### src/rtl/udp_header_filter_pkg.sv
// Shared types, byte offsets and the reason priority encoder for the UDP header filter.
package udp_filter_pkg;

  typedef enum logic [2:0] {
    RSN_PASS  = 3'd0,
    RSN_MAC   = 3'd1,
    RSN_ETYPE = 3'd2,
    RSN_IPHDR = 3'd3,
    RSN_PROTO = 3'd4,
    RSN_IP    = 3'd5,
    RSN_PORT  = 3'd6,
    RSN_RUNT  = 3'd7
  } reason_t;

  typedef enum logic [1:0] {
    S_IDLE    = 2'd0,
    S_HDR     = 2'd1,
    S_BODY    = 2'd2,
    S_VERDICT = 2'd3
  } state_t;

  localparam int IDX_W = 6;

  localparam logic [IDX_W-1:0] OFF_DA    = 6'd0;
  localparam logic [IDX_W-1:0] OFF_ETYPE = 6'd12;
  localparam logic [IDX_W-1:0] OFF_VIHL  = 6'd14;
  localparam logic [IDX_W-1:0] OFF_PROTO = 6'd23;
  localparam logic [IDX_W-1:0] OFF_DIP   = 6'd30;
  localparam logic [IDX_W-1:0] OFF_DPORT = 6'd36;
  localparam logic [IDX_W-1:0] HDR_LAST  = 6'd37;
  localparam logic [IDX_W-1:0] IDX_MAX   = 6'd63;

  localparam logic [7:0] VIHL_IPV4 = 8'h45;

  // Flag bit positions follow byte order, so the lowest set bit is the first failure.
  localparam int CHK_MAC   = 0;
  localparam int CHK_ETYPE = 1;
  localparam int CHK_IPHDR = 2;
  localparam int CHK_PROTO = 3;
  localparam int CHK_IP    = 4;
  localparam int CHK_PORT  = 5;
  localparam int N_CHK     = 6;

  typedef struct packed {
    logic [47:0] mac;
    logic [15:0] etype;
    logic [7:0]  proto;
    logic [31:0] ip_base;
    logic [31:0] ip_mask;
    logic [15:0] port;
  } cfg_t;

  function automatic reason_t first_fail(input logic [N_CHK-1:0] flags);
    reason_t r;
    r = RSN_PASS;
    if (flags[CHK_MAC])        r = RSN_MAC;
    else if (flags[CHK_ETYPE]) r = RSN_ETYPE;
    else if (flags[CHK_IPHDR]) r = RSN_IPHDR;
    else if (flags[CHK_PROTO]) r = RSN_PROTO;
    else if (flags[CHK_IP])    r = RSN_IP;
    else if (flags[CHK_PORT])  r = RSN_PORT;
    return r;
  endfunction

endpackage

### src/rtl/udp_header_filter_sat_counter.sv
// Saturating up-counter with a synchronous clear that wins over a coincident increment.
module sat_counter #(
  parameter int W = 32
) (
  input  logic         clk,
  input  logic         rst,
  input  logic         clr_i,
  input  logic         inc_i,
  output logic [W-1:0] cnt_o
);

  logic [W-1:0] cnt_q;
  logic [W-1:0] cnt_d;

  always_comb begin
    cnt_d = cnt_q;
    if (clr_i) begin
      cnt_d = '0;
    end else if (inc_i && !(&cnt_q)) begin
      cnt_d = cnt_q + 1'b1;
    end
  end

  always_ff @(posedge clk) begin
    if (rst) begin
      cnt_q <= '0;
    end else begin
      cnt_q <= cnt_d;
    end
  end

  assign cnt_o = cnt_q;

endmodule

### src/rtl/udp_header_filter.sv
// Ethernet/IPv4/UDP header classifier: one pass/drop verdict per byte-streamed frame,
// judged against a config snapshot taken when the frame's first byte is accepted.
module udp_header_filter
  import udp_filter_pkg::*;
#(
  parameter int CNT_W = 32,
  parameter int LEN_W = 16
) (
  input  logic             clk,
  input  logic             rst,
  input  logic [7:0]       s_tdata,
  input  logic             s_tvalid,
  output logic             s_tready,
  input  logic             s_tlast,
  input  logic [47:0]      local_mac,
  input  logic [15:0]      ethertype,
  input  logic [7:0]       ip_protocol,
  input  logic [31:0]      ip_base,
  input  logic [31:0]      ip_mask,
  input  logic [15:0]      udp_dst_port,
  input  logic             stats_clr,
  output logic             m_verdict_valid,
  input  logic             m_verdict_ready,
  output logic             m_verdict_pass,
  output logic [2:0]       m_verdict_reason,
  output logic [LEN_W-1:0] m_verdict_len,
  output logic [CNT_W-1:0] pass_cnt,
  output logic [CNT_W-1:0] drop_cnt
);

  state_t           state_q;
  logic [IDX_W-1:0] idx_q;
  logic [LEN_W-1:0] len_q;
  logic [N_CHK-1:0] flags_q;
  cfg_t             cfg_q;
  logic             s_tready_q;
  logic             vld_q;
  logic             pass_q;
  reason_t          reason_q;
  logic [LEN_W-1:0] vlen_q;

  cfg_t             cfg_live;
  cfg_t             cfg_cur;
  logic             in_idle;
  logic             beat;
  logic [IDX_W-1:0] cur_idx;
  logic [IDX_W-1:0] idx_d;
  logic [LEN_W-1:0] base_len;
  logic [LEN_W-1:0] len_d;
  logic [N_CHK-1:0] cur_mm;
  logic [N_CHK-1:0] flags_d;
  logic             runt;
  logic             pass_d;
  reason_t          reason_d;

  assign cfg_live = '{mac: local_mac, etype: ethertype, proto: ip_protocol,
                      ip_base: ip_base, ip_mask: ip_mask, port: udp_dst_port};

  // Byte 0 is checked against the live config, which is also what gets snapshotted.
  assign in_idle  = (state_q == S_IDLE);
  assign cfg_cur  = in_idle ? cfg_live : cfg_q;
  assign beat     = s_tvalid & s_tready_q;
  assign cur_idx  = in_idle ? '0 : idx_q;
  assign idx_d    = (cur_idx == IDX_MAX) ? cur_idx : cur_idx + 1'b1;
  assign base_len = in_idle ? '0 : len_q;
  assign len_d    = (&base_len) ? base_len : base_len + 1'b1;

  logic [5:0] mac_mm;
  logic [1:0] etype_mm;
  logic [3:0] dip_mm;
  logic [1:0] dport_mm;
  logic       vihl_mm;
  logic       proto_mm;

  for (genvar gi = 0; gi < 6; gi++) begin : g_mac
    assign mac_mm[gi] = (cur_idx == OFF_DA + 6'(gi)) &&
                        (s_tdata != cfg_cur.mac[47-8*gi -: 8]);
  end

  for (genvar gi = 0; gi < 2; gi++) begin : g_port_etype
    assign etype_mm[gi] = (cur_idx == OFF_ETYPE + 6'(gi)) &&
                          (s_tdata != cfg_cur.etype[15-8*gi -: 8]);
    assign dport_mm[gi] = (cur_idx == OFF_DPORT + 6'(gi)) &&
                          (s_tdata != cfg_cur.port[15-8*gi -: 8]);
  end

  // Masked range compare done one byte at a time as the address streams in.
  for (genvar gi = 0; gi < 4; gi++) begin : g_dip
    assign dip_mm[gi] = (cur_idx == OFF_DIP + 6'(gi)) &&
                        ((s_tdata & cfg_cur.ip_mask[31-8*gi -: 8]) !=
                         (cfg_cur.ip_base[31-8*gi -: 8] & cfg_cur.ip_mask[31-8*gi -: 8]));
  end

  assign vihl_mm  = (cur_idx == OFF_VIHL)  && (s_tdata != VIHL_IPV4);
  assign proto_mm = (cur_idx == OFF_PROTO) && (s_tdata != cfg_cur.proto);

  always_comb begin
    cur_mm            = '0;
    cur_mm[CHK_MAC]   = |mac_mm;
    cur_mm[CHK_ETYPE] = |etype_mm;
    cur_mm[CHK_IPHDR] = vihl_mm;
    cur_mm[CHK_PROTO] = proto_mm;
    cur_mm[CHK_IP]    = |dip_mm;
    cur_mm[CHK_PORT]  = |dport_mm;
  end

  assign flags_d = (in_idle ? '0 : flags_q) | cur_mm;
  assign runt    = (cur_idx < HDR_LAST);

  always_comb begin
    pass_d   = 1'b0;
    reason_d = RSN_PASS;
    if (flags_d != '0) begin
      reason_d = first_fail(flags_d);
    end else if (runt) begin
      reason_d = RSN_RUNT;
    end else begin
      pass_d = 1'b1;
    end
  end

  always_ff @(posedge clk) begin
    if (rst) begin
      state_q    <= S_IDLE;
      idx_q      <= '0;
      len_q      <= '0;
      flags_q    <= '0;
      cfg_q      <= '0;
      s_tready_q <= 1'b1;
      vld_q      <= 1'b0;
      pass_q     <= 1'b0;
      reason_q   <= RSN_PASS;
      vlen_q     <= '0;
    end else begin
      if (in_idle) begin
        cfg_q <= cfg_live;
      end
      case (state_q)
        S_IDLE, S_HDR, S_BODY: begin
          if (beat) begin
            idx_q   <= idx_d;
            len_q   <= len_d;
            flags_q <= flags_d;
            if (s_tlast) begin
              state_q    <= S_VERDICT;
              s_tready_q <= 1'b0;
              vld_q      <= 1'b1;
              pass_q     <= pass_d;
              reason_q   <= reason_d;
              vlen_q     <= len_d;
            end else if (state_q == S_IDLE) begin
              state_q <= S_HDR;
            end else if (state_q == S_HDR && cur_idx == HDR_LAST) begin
              state_q <= S_BODY;
            end
          end
        end
        S_VERDICT: begin
          if (m_verdict_ready) begin
            state_q    <= S_IDLE;
            s_tready_q <= 1'b1;
            vld_q      <= 1'b0;
          end
        end
      endcase
    end
  end

  assign s_tready         = s_tready_q;
  assign m_verdict_valid  = vld_q;
  assign m_verdict_pass   = pass_q;
  assign m_verdict_reason = reason_q;
  assign m_verdict_len    = vlen_q;

  logic pass_inc;
  logic drop_inc;
  assign pass_inc = vld_q & m_verdict_ready & pass_q;
  assign drop_inc = vld_q & m_verdict_ready & ~pass_q;

  sat_counter #(.W(CNT_W)) u_pass_cnt (
    .clk   (clk),
    .rst   (rst),
    .clr_i (stats_clr),
    .inc_i (pass_inc),
    .cnt_o (pass_cnt)
  );

  sat_counter #(.W(CNT_W)) u_drop_cnt (
    .clk   (clk),
    .rst   (rst),
    .clr_i (stats_clr),
    .inc_i (drop_inc),
    .cnt_o (drop_cnt)
  );

endmodule

### config.mk
export PLATFORM = asap7
export DESIGN_NAME = udp_header_filter
export DESIGN_NICKNAME = d
export VERILOG_FILES = /design/src/rtl/udp_header_filter_pkg.sv /design/src/rtl/udp_header_filter_sat_counter.sv /design/src/rtl/udp_header_filter.sv
export SDC_FILE = /design/constraint.sdc
export NUM_CORES = 1
export LEC_CHECK = 0
export ABC_AREA = 1
export BUFFER_PORTS_ARGS = -buffer_cell BUFx2_ASAP7_75t_R
export CAP_MARGIN = 30
export CORE_MARGIN = 1.5
export CORE_UTILIZATION = 25
export CORNER = WC
export CTS_BUF_LIST = BUFx8_ASAP7_75t_R
export DETAILED_ROUTE_END_ITERATION = 8
export SLEW_MARGIN = 0
export SYNTH_ARGS = -nofsm -noshare
export SYNTH_HDL_FRONTEND = slang
export SYNTH_SLANG_ARGS = --single-unit
### constraint.sdc
# times in ps, capacitances in fF
create_clock -name clk -period 940 [get_ports clk]
set_input_delay 188 -clock clk [delete_from_list [all_inputs] [get_ports clk]]
set_output_delay 188 -clock clk [all_outputs]
set_load 5 [all_outputs]
### asap7_excerpts/config.mk
# From asap7/config.mk (excerpt)
# The design's config.mk overrides what is set with ?=.
export DONT_USE_CELLS          = *x1p*_ASAP7* *xp*_ASAP7*
export DONT_USE_CELLS          += SDF* ICG*
export IO_PLACER_H             ?= M4
export IO_PLACER_V             ?= M5
export MIN_ROUTING_LAYER       ?= M2
export MIN_CLK_ROUTING_LAYER   ?= M4
export MAX_ROUTING_LAYER       ?= M7
### asap7_excerpts/tech.lef
# From asap7/lef/asap7_tech_1x_201209.lef (excerpt)
LAYER M1
  TYPE ROUTING ;
  DIRECTION VERTICAL ;
  PITCH 0.036 ;
  WIDTH 0.018 ;
END M1
LAYER M2
  TYPE ROUTING ;
  DIRECTION HORIZONTAL ;
  WIDTH 0.018 ;
  PITCH 0.045 0.036 ;
END M2
LAYER M3
  TYPE ROUTING ;
  DIRECTION VERTICAL ;
  PITCH 0.036 ;
  WIDTH 0.018 ;
END M3
LAYER M4
  TYPE ROUTING ;
  DIRECTION HORIZONTAL ;
  PITCH 0.048 ;
  WIDTH 0.024 ;
END M4
LAYER M5
  TYPE ROUTING ;
  DIRECTION VERTICAL ;
  PITCH 0.048 ;
  WIDTH 0.024 ;
END M5
LAYER M6
  TYPE ROUTING ;
  DIRECTION HORIZONTAL ;
  PITCH 0.064 ;
  WIDTH 0.032 ;
END M6
LAYER M7
  TYPE ROUTING ;
  DIRECTION VERTICAL ;
  PITCH 0.064 ;
  WIDTH 0.032 ;
  TYPE ROUTING ;
  DIRECTION VERTICAL ;
END M7
# From asap7/lef/asap7sc7p5t_28_R_1x_220121a.lef (excerpt)
SITE asap7sc7p5t
  CLASS CORE ;
  SIZE 0.054 BY 0.270 ;
END asap7sc7p5t
### asap7_excerpts/setRC.tcl
# From asap7/setRC.tcl (excerpt)
# kohm/um and fF/um, for estimates until the routed wires are extracted.
set_layer_rc -layer M2 -resistance 4.62311E-02 -capacitance 1.84542E-01
set_layer_rc -layer M3 -resistance 3.63251E-02 -capacitance 1.53955E-01
set_layer_rc -layer M4 -resistance 2.03083E-02 -capacitance 1.89434E-01
set_layer_rc -layer M5 -resistance 1.93005E-02 -capacitance 1.71593E-01
set_layer_rc -layer M6 -resistance 1.18619E-02 -capacitance 1.76146E-01
set_layer_rc -layer M7 -resistance 1.25311E-02 -capacitance 1.47030E-01
set_wire_rc -signal -resistance 3.23151E-02 -capacitance 1.73323E-01
set_wire_rc -clock -resistance 5.13971E-02 -capacitance 1.44549E-01
### asap7_excerpts/cells.lib
/* Parts of the Liberty data used for synthesis and timing (excerpt, values as in the source). It
   holds, for a selection of cell families, the type with the most instances after synthesis (run
   1). It also covers part of the worst setup path after synthesis (run 1). Delay tables are given
   for some arcs of that path, cut to the rows and columns near its slews and loads. All files have
   the units and conditions of the first. Other cells, attributes and tables are omitted. */
/* asap7/lib/NLDM/asap7sc7p5t_AO_RVT_SS_nldm_211120.lib.gz */
library (asap7sc7p5t_AO_RVT_SS_nldm_211120) {
  delay_model : table_lookup;
  capacitive_load_unit (1,ff);
  leakage_power_unit : "1pW";
  time_unit : "1ps";
  voltage_unit : "1V";
  nom_temperature : 100;
  nom_voltage : 0.63;
  operating_conditions (PVT_0P63V_100C) {
    process : 1;
    temperature : 100;
    voltage : 0.63;
  }
  lu_table_template (delay_template_7x7_x1) {
    variable_1 : input_net_transition;
    variable_2 : total_output_net_capacitance;
  }
  cell (AOI21x1_ASAP7_75t_R) {
    area : 0.11664;
    leakage_power () {
      value : 1808.77;
    }
    pin (Y) {
      direction : output;
      function : "(!A1 * !B) + (!A2 * !B)";
      timing () {
        related_pin : "A2";
        timing_sense : negative_unate;
        timing_type : combinational;
        cell_fall (delay_template_7x7_x1) {
          index_1 ("20, 40, 80");
          index_2 ("0.36, 0.72");
          values ( \
            "12.8582, 14.7071", \
            "16.4604, 18.6395", \
            "21.5378, 24.4208" \
          );
        }
      }
    }
    pin (A1) {
      direction : input;
      capacitance : 1.02945;
    }
    pin (A2) {
      direction : input;
      capacitance : 0.885352;
    }
    pin (B) {
      direction : input;
      capacitance : 1.06635;
    }
  }
}
/* asap7/lib/NLDM/asap7sc7p5t_INVBUF_RVT_SS_nldm_220122.lib.gz */
library (asap7sc7p5t_INVBUF_RVT_SS_nldm_211120) {
  lu_table_template (delay_template_7x7_x1) {
    variable_1 : input_net_transition;
    variable_2 : total_output_net_capacitance;
  }
  cell (BUFx2_ASAP7_75t_R) {
    area : 0.0729;
    pin (Y) {
      direction : output;
      function : "A";
      timing () {
        related_pin : "A";
        timing_sense : positive_unate;
        timing_type : combinational;
        cell_fall (delay_template_7x7_x1) {
          index_1 ("5, 10");
          index_2 ("5.76, 11.52, 23.04");
          values ( \
            "40.2369, 54.6986, 82.7959", \
            "41.8852, 56.3616, 84.4575" \
          );
        }
      }
    }
    pin (A) {
      direction : input;
      capacitance : 0.5065;
    }
  }
  cell (INVx1_ASAP7_75t_R) {
    area : 0.04374;
    leakage_power () {
      value : 707.158;
    }
    pin (Y) {
      direction : output;
      function : "!A";
      timing () {
        related_pin : "A";
        timing_sense : negative_unate;
        timing_type : combinational;
        cell_rise (delay_template_7x7_x1) {
          index_1 ("40, 80");
          index_2 ("5.76, 11.52, 23.04");
          values ( \
            "55.3468, 92.0173, 165.379", \
            "70.5385, 107.323, 180.453" \
          );
        }
      }
    }
    pin (A) {
      direction : input;
      capacitance : 0.578766;
    }
  }
}
/* asap7/lib/NLDM/asap7sc7p5t_OA_RVT_SS_nldm_211120.lib.gz */
library (asap7sc7p5t_OA_RVT_SS_nldm_211120) {
  lu_table_template (delay_template_7x7_x1) {
    variable_1 : input_net_transition;
    variable_2 : total_output_net_capacitance;
  }
  cell (OAI21x1_ASAP7_75t_R) {
    area : 0.11664;
    pin (Y) {
      direction : output;
      function : "(!A1 * !A2) + (!B)";
      timing () {
        related_pin : "A1";
        timing_sense : negative_unate;
        timing_type : combinational;
        cell_fall (delay_template_7x7_x1) {
          index_1 ("10, 20, 40, 80");
          index_2 ("0.72, 1.44");
          values ( \
            "12.0554, 15.3365", \
            "14.4147, 17.9204", \
            "17.9391, 22.0894", \
            "23.0167, 28.4098" \
          );
        }
      }
    }
    pin (A1) {
      direction : input;
      capacitance : 1.02824;
    }
    pin (A2) {
      direction : input;
      capacitance : 0.874367;
    }
    pin (B) {
      direction : input;
      capacitance : 1.16756;
    }
  }
}
/* asap7/lib/NLDM/asap7sc7p5t_SEQ_RVT_SS_nldm_220123.lib */
library (asap7sc7p5t_SEQ_RVT_SS_nldm_220123) {
  cell (DFFHQNx1_ASAP7_75t_R) {
    area : 0.2916;
    leakage_power () {
      value : 3148.24;
    }
    pin (QN) {
      direction : output;
      function : "IQN";
    }
    pin (CLK) {
      direction : input;
      capacitance : 0.446638;
    }
    pin (D) {
      direction : input;
      capacitance : 0.524726;
    }
    ff (IQN,IQNN) {
      clocked_on : "CLK";
      next_state : "!D";
    }
  }
}
/* asap7/lib/NLDM/asap7sc7p5t_SIMPLE_RVT_SS_nldm_211120.lib.gz */
library (asap7sc7p5t_SIMPLE_RVT_SS_nldm_211120) {
  lu_table_template (delay_template_7x7_x1) {
    variable_1 : input_net_transition;
    variable_2 : total_output_net_capacitance;
  }
  cell (NAND2x1_ASAP7_75t_R) {
    area : 0.08748;
    leakage_power () {
      value : 1019.9;
    }
    pin (Y) {
      direction : output;
      function : "(!A) + (!B)";
      timing () {
        related_pin : "B";
        timing_sense : negative_unate;
        timing_type : combinational;
        cell_rise (delay_template_7x7_x1) {
          index_1 ("5, 10, 20, 40");
          index_2 ("0.72, 1.44, 2.88, 5.76");
          values ( \
            "12.3744, 17.2705, 26.6898, 45.2205", \
            "13.9611, 18.9133, 28.3629, 46.9443", \
            "17.548, 22.3197, 31.8669, 50.5575", \
            "23.1055, 29.3877, 39.2225, 57.8283" \
          );
        }
      }
    }
    pin (A) {
      direction : input;
      capacitance : 0.924899;
    }
    pin (B) {
      direction : input;
      capacitance : 0.924444;
    }
  }
  cell (NOR2x1_ASAP7_75t_R) {
    area : 0.08748;
    leakage_power () {
      value : 1352.53;
    }
    pin (Y) {
      direction : output;
      function : "(!A * !B)";
    }
    pin (A) {
      direction : input;
      capacitance : 0.940205;
    }
    pin (B) {
      direction : input;
      capacitance : 0.955654;
    }
  }
}
# == Word-level counts from Yosys, hierarchy flattened ==
# Cells that the tools add are included.
# Widths: inputs -> output; s select.
# word_totals
register_bits,268
inputBits,166
output_inout_bits,86
wordCells,142
# op_classes
addsub,4
order_cmp,1
n_eq_ne,39
mux,30
bitwise_logic,14
n_reduce_logical,37
# ops
cell,n
$mux 152,1
$ne 8x8->1,15
$add 32x1->32 const B,2
$and 8x8->8,8
$reduce_and 32->1,2
$mux 16,2
$eq 6x6->1 const B,5
$mux 3,8
$logic_and 1x1->1,19
$eq 6x4->1 const B,3
$eq 6x5->1 const B,3
$mux 6,3
$add 16x1->16 const B,1
$reduce_and 16->1,1
$eq 6x2->1 const B,2
$eq 6x3->1 const B,2
$mux 2,5
$reduce_and 3->1,3
$mux 1,8
$ne 8x7->1 const B,1
$add 6x1->6 const B,1
$eq 6x1->1 const B,1
$logic_not 6->1,1
$lt 6x6->1 const B,1
17 further kinds,27

# == Longest topological paths before layout ==
# Gate-level depths: netlist (run 1).
# depth
depth_word,14
depth_mapped,17
mapped_depth_nobuf,14

# == Cells and area by module ==
# From an unflattened synthesis (run 1), not the netlist that was laid out.
# hier_totals
cells_unflattened,2600
hier_area_um2,302.170
# modules_own_cells
mod,instances,cells_per_inst,area_each_um2,seq_area_each_um2
udp_header_filter,1,1908,222.185,59.486
sat_counter,2,346,39.993,9.331

# == Worst setup path before layout (run 1) ==
# Ideal clock, no wire load.
# synth_path
path_kind,in2reg
from,input s_tdata[3]
to,register pass_q (netlist: m_verdict_pass)
setup_ps,10.9
arrival_time_ps,634.7
t_required_ps,929.1
setup_slack_ps,294.4
cell_stages,14
n_path_buf,2
path_cell_list,BUFx2 > INVx1 > BUFx3 > OAI21x1 > NAND2x1 > NOR2x1 > NAND2x1 > OAI21x1 > NAND2x1 > NOR2x1 > NAND2x1 > NOR3x1 > NAND2x1 > AOI21x1
# synth_via
elab_chain_len,7
word_cells_on_any_way,43
classes_between,16 x eq/ne; 1 x mux; 5 x bitwise; 21 x reduce/logical
# synth_rtl
item,line,text
from (decl),udp_header_filter.sv:11,"input logic [7:0] s_tdata,"
$and 8x8->8,udp_header_filter.sv:90,((s_tdata & cfg_cur.ip_mask[31-8*gi -: 8]) !=
$ne 8x8->1,udp_header_filter.sv:90,
$logic_and 1x1->1,udp_header_filter.sv:89,assign dip_mm[gi] = (cur_idx == OFF_DIP + 6'(gi)) &&
$reduce_or 4->1,udp_header_filter.sv:103,cur_mm[CHK_IP] = |dip_mm;
$or 6x6->6 (*),udp_header_filter.sv:107,assign flags_d = (in_idle ? '0 : flags_q) | cur_mm;
$reduce_bool 6->1 (*),udp_header_filter.sv:113,if (flags_d != '0) begin
$mux 1 (*),udp_header_filter.sv:113,
to (signal assigned),udp_header_filter.sv:148,pass_q <= pass_d;
to (decl),udp_header_filter.sv:38,logic pass_q;
# Every way passes the cells marked *; elsewhere a longest branch is shown, timed or not.
# A chain may end at the register's enable or synchronous reset.

# == Worst setup path in the final report (run 1) ==
# layout_path
from,register state_q[0]
to,register reason_q[0] (netlist: m_verdict_reason[0])
# layout_via
elab_chain_len,13
word_cells_on_any_way,77
classes_between,1 x order compare; 32 x eq/ne; 10 x mux; 9 x bitwise; 25 x reduce/logical
# layout_rtl
item,line,text
from (decl),udp_header_filter.sv:31,state_t state_q;
from (signal assigned),udp_header_filter.sv:124,state_q <= S_IDLE;
from (signal assigned),udp_header_filter.sv:145,state_q <= S_VERDICT;
from (signal assigned),udp_header_filter.sv:152,state_q <= S_HDR;
$logic_not 2->1,"udp_header_filter.sv:60, udp_header_filter.sv:138",
$mux 152,-,
"$and 8x8->8, on equally long branches","udp_header_filter.sv:90, udp_header_filter.sv:91",
$ne 8x8->1,udp_header_filter.sv:90,
$logic_and 1x1->1,udp_header_filter.sv:89,
$reduce_or 4->1,udp_header_filter.sv:103,
$or 6x6->6,udp_header_filter.sv:107,
$mux 3,udp_header_filter_pkg.sv:60,else if (flags[CHK_IP]) r = RSN_IP;
$mux 3,udp_header_filter_pkg.sv:59,else if (flags[CHK_PROTO]) r = RSN_PROTO;
$mux 3,udp_header_filter_pkg.sv:58,else if (flags[CHK_IPHDR]) r = RSN_IPHDR;
$mux 3,udp_header_filter_pkg.sv:57,else if (flags[CHK_ETYPE]) r = RSN_ETYPE;
$mux 3,udp_header_filter_pkg.sv:56,if (flags[CHK_MAC]) r = RSN_MAC;
$mux 3,udp_header_filter.sv:113,
to (signal assigned),udp_header_filter.sv:149,reason_q <= reason_d;
to (decl),udp_header_filter.sv:39,reason_t reason_q;
# Several ways; a longest one is shown, not always the timed one.

# == Use of the excerpt's cells after synthesis (run 1) ==
# synth_cells_by_type
lib_cell,n,area_um2
AOI21x1,297,34.642
NOR2x1,283,24.757
DFFHQNx1,268,78.149
INVx1,266,11.635
NAND2x1,233,20.383
OAI21x1,210,24.494
BUFx2,103,7.509
types not in the excerpt (31),682,71.806
all cells,2342,273.375

# == Cell delays on the worst setup path before layout (run 1) ==
# Ideal clock, no wire load.
# synth_path_start
path_kind,in2reg
input_arrival_ps,188.0
# synth_arcs
lib_cell,pins,edges,input_transition_ps,load_fF,arc_delay_ps,out_arrival_ps
BUFx2,A to Y,fall to fall,0.0,8.02,44.3,232.3
INVx1,A to Y,fall to rise,46.4,6.12,60.1,292.3
BUFx3,A to Y,rise to rise,93.3,10.86,67.9,360.2
OAI21x1,B to Y,rise to fall,58.4,0.92,25.8,386.0
NAND2x1,B to Y,fall to rise,27.4,0.91,21.0,407.0
NOR2x1,A to Y,rise to fall,26.9,0.89,20.5,427.6
NAND2x1,A to Y,fall to rise,20.1,1.03,22.4,450.0
OAI21x1,A1 to Y,rise to fall,26.4,0.92,16.6,466.6
NAND2x1,B to Y,fall to rise,18.5,0.96,18.6,485.2
NOR2x1,B to Y,rise to fall,25.2,0.92,18.0,503.2
NAND2x1,B to Y,fall to rise,19.6,4.63,43.1,546.2
NOR3x1,A to Y,rise to fall,76.9,2.06,41.6,587.8
NAND2x1,A to Y,fall to rise,50.5,0.89,30.9,618.7
AOI21x1,A2 to Y,rise to fall,32.5,0.52,16.0,634.7
# synth_capture
arrival_time_ps,634.7
t_required_ps,929.1
setup_slack_ps,294.4

==> results of run 1 <==
## sequential cells by signal, summed over array words and instances, names as in the netlist
name,cells
s_tready,1
m_verdict_len,16
idx_q,6
u_drop_cnt.cnt_o,32
m_verdict_valid,1
state_q,2
u_pass_cnt.cnt_o,32
m_verdict_reason,3
cfg_q,152
flags_q,6
m_verdict_pass,1
len_q,16
## critical path: cells and delay by family, from the launching register on
| kind | cells | cell delay, ps |
|---|---|---|
| buffers and inverters | 2 | 282 |
| AO/OA/AOI/OAI | 5 | 121 |
| AND/OR/NAND/NOR | 6 | 243 |
| flip-flops | 1 | 107 |
## worst max-delay path by stage
stage                                endpoint  cells past startpoint        from  slack [ps]
after detailed placement  m_verdict_reason[2]                     14  state_q[1]         130
final                     m_verdict_reason[0]                     13  state_q[0]         123
after global placement    m_verdict_reason[2]                     14  state_q[1]         137
after CTS                 m_verdict_reason[2]                     14  state_q[1]         123
after global routing      m_verdict_reason[0]                     13  state_q[0]          85
after floorplan                m_verdict_pass                     14  s_tdata[3]         294
## area by class of cell
type,count,area (µm²)
fill,5106,788
inverter,277,12.5
timing repair buffer,288,21.8
tap,306,8.92
sequential,268,78.2
clock inverter,23,1.31
clock buffer,44,7.70
multi-input combinational,1644,171
## power by group through the flow
stage                     Combinational, mW  Clock [mW]  Sequential, mW
after CTS                             0.344       0.242           0.323
after global routing                  0.361       0.252           0.325
after global placement                0.342           0           0.331
after detailed placement              0.343           0           0.332
final                                 0.342       0.237           0.323
after floorplan                       0.302           0           0.329
## synthesized netlist by cell type, types with 4 or more instances
library cell and instances:
AOI21x1 297, AO32x1 4, INVx2 9, AND2x2 106
AND4x1 12, AO21x1 76, NOR2x1 283, NOR3x1 24
BUFx4f 6, BUFx2 103, XOR2x2 18, NAND2x1 233
NAND3x1 70, INVx1 266, OA21x2 112, AND3x1 148
DFFHQNx1 268, OR4x1 4, OR2x2 4, AND5x1 4
OR3x1 13, AOI211x1 6, OAI21x1 210, AOI221x1 4
BUFx3 40
## per-stage QoR
step	area, µm²	hold slack (ps)	cells
final	301	77.2	2850
after global routing	301	82.1	2850
after CTS	301	78.5	2850
after detailed placement	292	78.1	2783
after global placement	292	77.0	2783
after floorplan	273	74.4	2342
## per-layer routing
| metal | global-route usage (%) | up-vias | wire, µm |
|---|---|---|---|
| M5 | 2.41 | 4 | 406 |
| M1 | - | 8019 | - |
| M7 | 0 | - | 0 |
| M3 | 12.7 | 943 | 3330 |
| M6 | 0 | 0 | 0 |
| M2 | 15.7 | 11200 | 3020 |
| M4 | 2.94 | 189 | 771 |
## logic make-up after synthesis
| group | Yosys count | share of synthesized area [%] |
|---|---|---|
| simple gates | 909 | 31.8 |
| buf+inv | 430 | 8.99 |
| xor+xnor | 20 | 1.17 |
| compound gates | 715 | 29.4 |
| flops | 268 | 28.6 |
==> impl_metrics.json, run 1 <==
{
  "status": "completed",
  "rsz0062_at_grt": "false",
  "internal_power_mw": 0.564,
  "syn-num-nets": 2508,
  "wl_per_cell_um": 2.64,
  "powerDensity_nw_per_um2": 3000,
  "cts-hold-fix-buffers": 0,
  "finClkSkew_ps": 9.86,
  "slowest_delay_ps": 172,
  "grt_use_total_pct": 6.86,
  "crit_slowest_cell": "BUFx2",
  "dieWidth_um": 36.1,
  "p_leak_nw": 3370,
  "fmax_mhz": 1220,
  "port_buffers": 251,
  "holdCritPathClass": "reg2reg",
  "clockBufferDepth": 3,
  "wirelength_mm": 7.53,
  "design.core.area_um2": 1090,
  "insertion_delay_ps": 128,
  "drt_pass1_iterations": 4,
  "avgSynthCellArea_um2": 0.117,
  "setup_viol": 0,
  "tns_ps": 0,
  "diodes": 0,
  "place_congestion": 0.554,
  "dp_slack_ps": 130,
  "ys.flop_type": "DFFHQNx1",
  "hold_violations": 0,
  "synth_cell_types": 38,
  "boundaryPins": 252,
  "grt_max_degree": 72,
  "worstPathRequired_ps": 1052,
  "path_clk_slew_ps": 21,
  "seq_power_share_pct": 35.8,
  "routed-via-count": 20300,
  "die_h_um": 36.1,
  "grt_pass1_vias": 18100,
  "crit_type": "reg2reg",
  "tightest_slew_ps": 262,
  "cts_root_buf": "BUFx8",
  "r2r_end": "m_verdict_reason[0]",
  "regToRegSetupSlack_ps": 123,
  "ant_nets": 0,
  "die_area_um2": 1300,
  "yosysTopAreaCell": "DFFHQNx1",
  "worstHoldPathCells": 1,
  "netlist_instances": 2342,
  "pwr-share-clk_pct": 26.3,
  "ys_async_sr_fraction_pct": 0,
  "final_cell_mix": "AOI21x1 (297), NOR2x1 (283), INVx1 (268), BUFx2 (268), DFFHQNx1 (266)",
  "post-route-util_pct": 27.7,
  "cts.sinks": 268,
  "grt_pass1_wl_mm": 11.1,
  "max_slew_margin_pct": 18.2,
  "hp-start": "s_tready",
  "fin_ws_ps": 123,
  "via_per_inst": 7.13,
  "finalCriticalPeriod_ps": 817,
  "area_delta_synth_final_pct": 10.1,
  "cp.arrival_ps": 929,
  "drv_slew": 0,
  "ir_drop_mv": 0.995,
  "yosys-top-cells-area": "DFFHQNx1 (29%), AOI21x1 (13%), NOR2x1 (9.1%)",
  "route.detailed.drc": 0,
  "cts_resized": 0,
  "worstPathCellList": "BUFx5 > BUFx2 > AND3x1 > OAI21x1 > AOI21x1 > NOR2x1 > AND2x2 > AOI21x1 > NOR2x1 > NAND3x1 > NOR2x1 > AOI21x1 > AOI21x1",
  "start_util_pct": 25.1,
  "synth-seq-area-share_pct": 28.6,
  "htree_levels": 2,
  "cpMostUsedCell": "AOI21x1",
  "nNetsFinal": 2685,
  "synth_seq_cells": 268,
  "grt_overflow_total": 0,
  "power_mw": 0.902,
  "drt_iter0_drc": 334,
  "switchingPower_mw": 0.334,
  "finalCritPeriodShare_pct": 86.9,
  "maxCapViolations": 0,
  "min_to": "s_tready",
  "r2r_cells": 13,
  "drive_gt1_share_pct": 24.3,
  "swShare_pct": 37.1,
  "layout_commonest_cell": "AOI21x1",
  "dp_hpwl_mm": 5.56,
  "row_count": 122,
  "ys_warn_count": 1,
  "cts_buffers": 40,
  "synth_area_um2": 273,
  "reg2reg_from": "state_q[0]",
  "cts_tree": "built",
  "synth_top_area_share_pct": 28.6,
  "cts_setup_buffers": 0,
  "comb_power_share_pct": 37.9,
  "cp-end-kind": "register",
  "start_kind": "register",
  "cp_max_fo": 71
}
(Power assumes the default switching activity.)
==> run 2: changes to the inputs <==
==> constraint.sdc (replaced) <==
# times in ps, capacitances in fF
create_clock -name clk -period 933 [get_ports clk]
set_input_delay 186.6 -clock clk [delete_from_list [all_inputs] [get_ports clk]]
set_output_delay 186.6 -clock clk [all_outputs]
set_load 5 [all_outputs]
==> run 2 against run 1 <==
  * Combinational power barely moved
  * Non-clock buffer count rose by 3
  * Global-route usage barely moved
  * Wire length rose by 0.57%
  * Critical endpoint is now m_verdict_pass
  * Largest cell class unchanged
  * Largest power group unchanged
==> impl_metrics.json, run 2 (synthesis results as in run 1) <==
{
  "cp.arrival_ps": 919,
  "via_per_inst": 7.13,
  "layout_commonest_cell": "AOI21x1",
  "cts_setup_buffers": 0,
  "insertion_delay_ps": 125,
  "ir_drop_mv": 0.861,
  "start_util_pct": 25.1,
  "hold_violations": 0,
  "seq_power_share_pct": 35.5,
  "port_buffers": 251,
  "cts_tree": "built",
  "pwr-share-clk_pct": 27.3,
  "route.detailed.drc": 0,
  "die_h_um": 36.1,
  "nNetsFinal": 2687,
  "crit_type": "reg2reg",
  "final_cell_mix": "AOI21x1 (297), NOR2x1 (283), INVx1 (270)",
  "fmax_mhz": 1240,
  "reg2reg_from": "state_q[1]",
  "rsz0062_at_grt": "false",
  "cp-end-kind": "register",
  "wirelength_mm": 7.57,
  "start_kind": "register",
  "holdCritPathClass": "reg2reg",
  "finalCritPeriodShare_pct": 86.6,
  "diodes": 0,
  "design.core.area_um2": 1090,
  "cts_buffers": 39,
  "clockBufferDepth": 3,
  "drv_slew": 0,
  "drt_iter0_drc": 341,
  "cts_resized": 0,
  "routed-via-count": 20400,
  "wl_per_cell_um": 2.65,
  "placed_area_um2": 293,
  "largest-register": "cfg_q",
  "comb_power_share_pct": 37.2,
  "fin_ws_ps": 125,
  "swShare_pct": 36.8,
  "ant_nets": 0,
  "p_leak_nw": 3390,
  "tightest_slew_ps": 271,
  "crit_path_start": "state_q[1]",
  "cts-hold-fix-buffers": 0,
  "setup_viol": 0,
  "r2r_cells": 13,
  "grt_pass1_vias": 18200,
  "r2r_end": "m_verdict_pass",
  "dp_hpwl_mm": 5.56,
  "cp_max_fo": 60,
  "drive_gt1_share_pct": 24.4,
  "dp_slack_ps": 140,
  "tns_ps": 0,
  "finalCriticalPeriod_ps": 808,
  "powerDensity_nw_per_um2": 3050,
  "worstPathRequired_ps": 1044,
  "path_clk_slew_ps": 22,
  "cp-endpoint": "m_verdict_pass",
  "maxCapViolations": 0,
  "grt_max_degree": 88,
  "grt_pass1_wl_mm": 11.1,
  "final_area_um2": 302,
  "drt_pass1_iterations": 4,
  "row_count": 122,
  "area_delta_synth_final_pct": 10.5,
  "grt_use_total_pct": 6.89,
  "finClkSkew_ps": 7.81,
  "status": "completed",
  "cts.sinks": 268,
  "regToRegSetupSlack_ps": 125,
  "max_slew_margin_pct": 15.4,
  "dieWidth_um": 36.1,
  "internal_power_mw": 0.579,
  "switchingPower_mw": 0.338,
  "place_congestion": 0.549,
  "largest_reg_flops": 152,
  "nFillCells": 4969,
  "cts_root_buf": "BUFx8",
  "grt_overflow_total": 0,
  "die_area_um2": 1300,
  "htree_levels": 2,
  "boundaryPins": 252,
  "power_mw": 0.920
}
-- run 2: cell types whose count changed in the layout (fill, tap and decap cells not counted) --
cell,delta
INVx1,+2
BUFx5,-3
INVx4,-3
BUFx2,-1
BUFx3,+2
INVx2,-2
BUFx8,+4
BUFx6f,+5
INVx3,+3
-- run 2: through the flow --
step | util, % | hold WS [ps] | cells
finish | 27.8 | 78.2 | 2857
floorplan | - | 74.4 | 2342
detailed placement | 26.9 | 78.5 | 2786
CTS | 27.8 | 79.0 | 2857
global route | 27.8 | 80.6 | 2857
global placement | 26.9 | 76.7 | 2786
-- run 2: worst max-delay path, cell delays in order (launching register included) --
cell and delay, ps:
DFFHQNx3 155, BUFx6f 94, BUFx5 141, AOI21x1 53, OAI21x1 31, NAND2x1 20, NAND2x1 23, NOR2x1 20
AOI21x1 23, NOR3x1 28, NAND2x1 62, NOR3x1 49, NAND2x1 40, AOI21x1 18
-- run 2: area by class of cell --
cell class | instances | area [µm²] | share of cell area [%]
Multi-Input combinational cell | 1644 | 171 | 56.5
Sequential cell | 268 | 78.2 | 25.9
Timing Repair Buffer | 291 | 22.2 | 7.36
Inverter | 277 | 12.5 | 4.14
Tap cell | 306 | 8.92 | 2.95
Clock buffer | 48 | 8.40 | 2.78
Clock inverter | 23 | 1.24 | 0.410
-- run 2: per-layer routing --
layer  wire [µm]  up-vias  global-route usage (%)
M7             0        -                       0
M6             0        0                       0
M5           442        0                    2.73
M4           768      200                    2.82
M3          3280      938                    12.3
M2          3080    11200                    16.2
M1             -     8029                       -
-- run 2: worst min path at each step --
stage,from,to,slack (ps),depth (start not counted)
global placement,s_tready,s_tready,77,1
global route,s_tready,s_tready,81,1
CTS,s_tready,s_tready,79,1
detailed placement,s_tready,s_tready,79,1
floorplan,s_tready,s_tready,74,1
finish,s_tready,s_tready,78,1
-- run 2: power by group through the flow --
| stage | registers (mW) | clock network (mW) | logic (mW) |
|---|---|---|---|
| finish | 0.327 | 0.251 | 0.342 |
| global route | 0.329 | 0.266 | 0.362 |
| CTS | 0.327 | 0.256 | 0.345 |
| detailed placement | 0.336 | 0 | 0.344 |
| global placement | 0.335 | 0 | 0.343 |
| floorplan | 0.332 | 0 | 0.305 |
==> run 3: changes to the inputs <==
--- a/config.mk
+++ b/config.mk
@@ -13,7 +13,7 @@
 export CORNER = WC
 export CTS_BUF_LIST = BUFx8_ASAP7_75t_R
 export DETAILED_ROUTE_END_ITERATION = 8
-export SLEW_MARGIN = 0
+export SLEW_MARGIN = 20
 export SYNTH_ARGS = -nofsm -noshare
 export SYNTH_HDL_FRONTEND = slang
 export SYNTH_SLANG_ARGS = --single-unit
==> constraint.sdc (replaced) <==
# times in ps, capacitances in fF
create_clock -name clk -period 780 [get_ports clk]
set_input_delay 156 -clock clk [delete_from_list [all_inputs] [get_ports clk]]
set_output_delay 156 -clock clk [all_outputs]
set_load 5 [all_outputs]
==> run 3 against run 2 <==
  * Core utilization grew 0.15 points
  * Count of clock-buffer cells in the layout rose by 1
  * Die area unchanged
  * Clock power grew 19%
  * Non-clock buffer count increased by 14
  * First-iteration DRC count increased by 7.6%
  * Largest cell class unchanged
==> impl_metrics.json, run 3 (synthesis results as in run 1) <==
{
  "dp_hpwl_mm": 5.63,
  "multi_input_area_um2": 171,
  "busiest_layer": "M2",
  "nNetsFinal": 2701,
  "status": "completed",
  "holdCritPathClass": "in2reg",
  "maxCapViolations": 0,
  "reg2reg_from": "state_q[1]",
  "drt_pass1_iterations": 4,
  "post-route-util_pct": 27.9,
  "finClkSkew_ps": 11.7,
  "min_to": "cfg_q[23]",
  "cp-end-kind": "register",
  "cts-hold-fix-buffers": 0,
  "p_leak_nw": 3420,
  "cp.arrival_ps": 805,
  "r2r_cells": 16,
  "cp_max_fo": 45,
  "grt_max_degree": 75,
  "routed-via-count": 20600,
  "largest_reg_flops": 152,
  "cts_tree": "built",
  "fmax_mhz": 1410,
  "clockBufferDepth": 3,
  "boundaryPins": 252,
  "rsz0062_at_grt": "false",
  "grt_pass1_vias": 18100,
  "use_m3_pct": 12.5,
  "cts_root_buf": "BUFx8",
  "insertion_delay_ps": 127,
  "finalCritPeriodShare_pct": 91.1,
  "worstPathRequired_ps": 874,
  "whs_ps": 69.8,
  "max_slew_margin_pct": 24.8,
  "grt_pass1_wl_mm": 11.0,
  "finalCriticalPeriod_ps": 711,
  "setup_viol": 0,
  "cts.sinks": 268,
  "worstHoldPathCells": 3,
  "grt_overflow_total": 0,
  "cts_setup_buffers": 0,
  "r2r_end": "m_verdict_reason[2]",
  "htree_levels": 2,
  "drive_gt1_share_pct": 24.8,
  "hold_violations": 0,
  "tightest_slew_ps": 241,
  "route.detailed.drc": 0,
  "final_cell_mix": "AOI21x1 (297), NOR2x1 (283), BUFx2 (270)",
  "dieWidth_um": 36.1,
  "ir_drop_mv": 1.22,
  "start_util_pct": 25.1,
  "use_m4_pct": 2.80,
  "die_area_um2": 1300,
  "ff_latch_area_um2": 78.2,
  "powerDensity_nw_per_um2": 3630,
  "start_kind": "register",
  "regToRegSetupSlack_ps": 69,
  "dp.cells": 2798,
  "grt_use_total_pct": 6.87,
  "ant_nets": 0,
  "m2_usage_pct": 16.2,
  "drv_slew": 0,
  "path_clk_slew_ps": 22,
  "crit_type": "reg2reg",
  "layout_commonest_cell": "AOI21x1",
  "wirelength_mm": 7.59,
  "wl_per_cell_um": 2.65,
  "cts_resized": 0,
  "tns_ps": 0,
  "nFillCells": 4891,
  "drt_iter0_drc": 367,
  "area_delta_synth_final_pct": 11.1,
  "finalNonFillerCells": 2865,
  "die_h_um": 36.1,
  "hp-start": "ip_mask[7]",
  "port_buffers": 251,
  "largest-register": "cfg_q",
  "via_per_inst": 7.18,
  "row_count": 122,
  "design.core.area_um2": 1090,
  "diodes": 0,
  "cts_buffers": 39,
  "place_congestion": 0.550
}
-- run 3: how the worst max path moves through the flow --
stage               start                   to  slack (ps)  depth (start not counted)
2_1_floorplan  s_tdata[3]       m_verdict_pass         166                         14
3_3_place_gp   state_q[1]  m_verdict_reason[1]          90                         13
3_5_place_dp   state_q[1]  m_verdict_reason[0]          91                         13
4_1_cts        state_q[1]       m_verdict_pass          80                         14
5_1_grt        state_q[1]       m_verdict_pass          42                         14
6_report       state_q[1]  m_verdict_reason[2]          69                         16
-- run 3: per-layer routing --
| layer | vias up | wire (µm) |
|---|---|---|
| M2 | 11300 | 3080 |
| M5 | 0 | 399 |
| M3 | 1032 | 3310 |
| M4 | 181 | 792 |
| M6 | 0 | 0 |
| M1 | 8050 | - |
| M7 | - | 0 |
-- run 3: area by class of cell --
cell class / count / share of cell area (%)
multi-input cells: 1644 / 56.2
well taps: 306 / 2.94
repair buffers: 305 / 7.85
inverters: 277 / 4.12
clock buffers: 49 / 2.82
flip-flops and latches: 268 / 25.7
clock inverters: 16 / 0.350
-- run 3: critical path, cell delays in order, from the launching register on --
cell      delay, ps
DFFHQNx3        101
BUFx5            65
BUFx5           102
AOI21x1          48
INVx1            37
AOI21x1          24
NOR2x1           26
NOR2x1           20
NAND2x1          25
OAI21x1          22
NAND3x1          41
INVx1            26
NAND2x1          34
INVx1            23
NAND2x1          20
OAI21x1          17
AOI21x1          19
-- run 3: metrics by stage --
stage               instance area [µm²]  total power [mW]  setup WS [ps]
detailed placement                  294             0.816           91.1
CTS                                 303              1.11           80.3
global placement                    294             0.814           89.7
global route                        304              1.15           41.6
floorplan                           273             0.761            166
finish                              304              1.10           69.2
-- run 3: where the power goes --
| part | total, mW | internal, mW | switching [mW] |
|---|---|---|---|
| combinational | 0.416 | 0.157 | 0.256 |
| sequential | 0.389 | 0.369 | 0.0188 |
| clock | 0.298 | 0.170 | 0.128 |
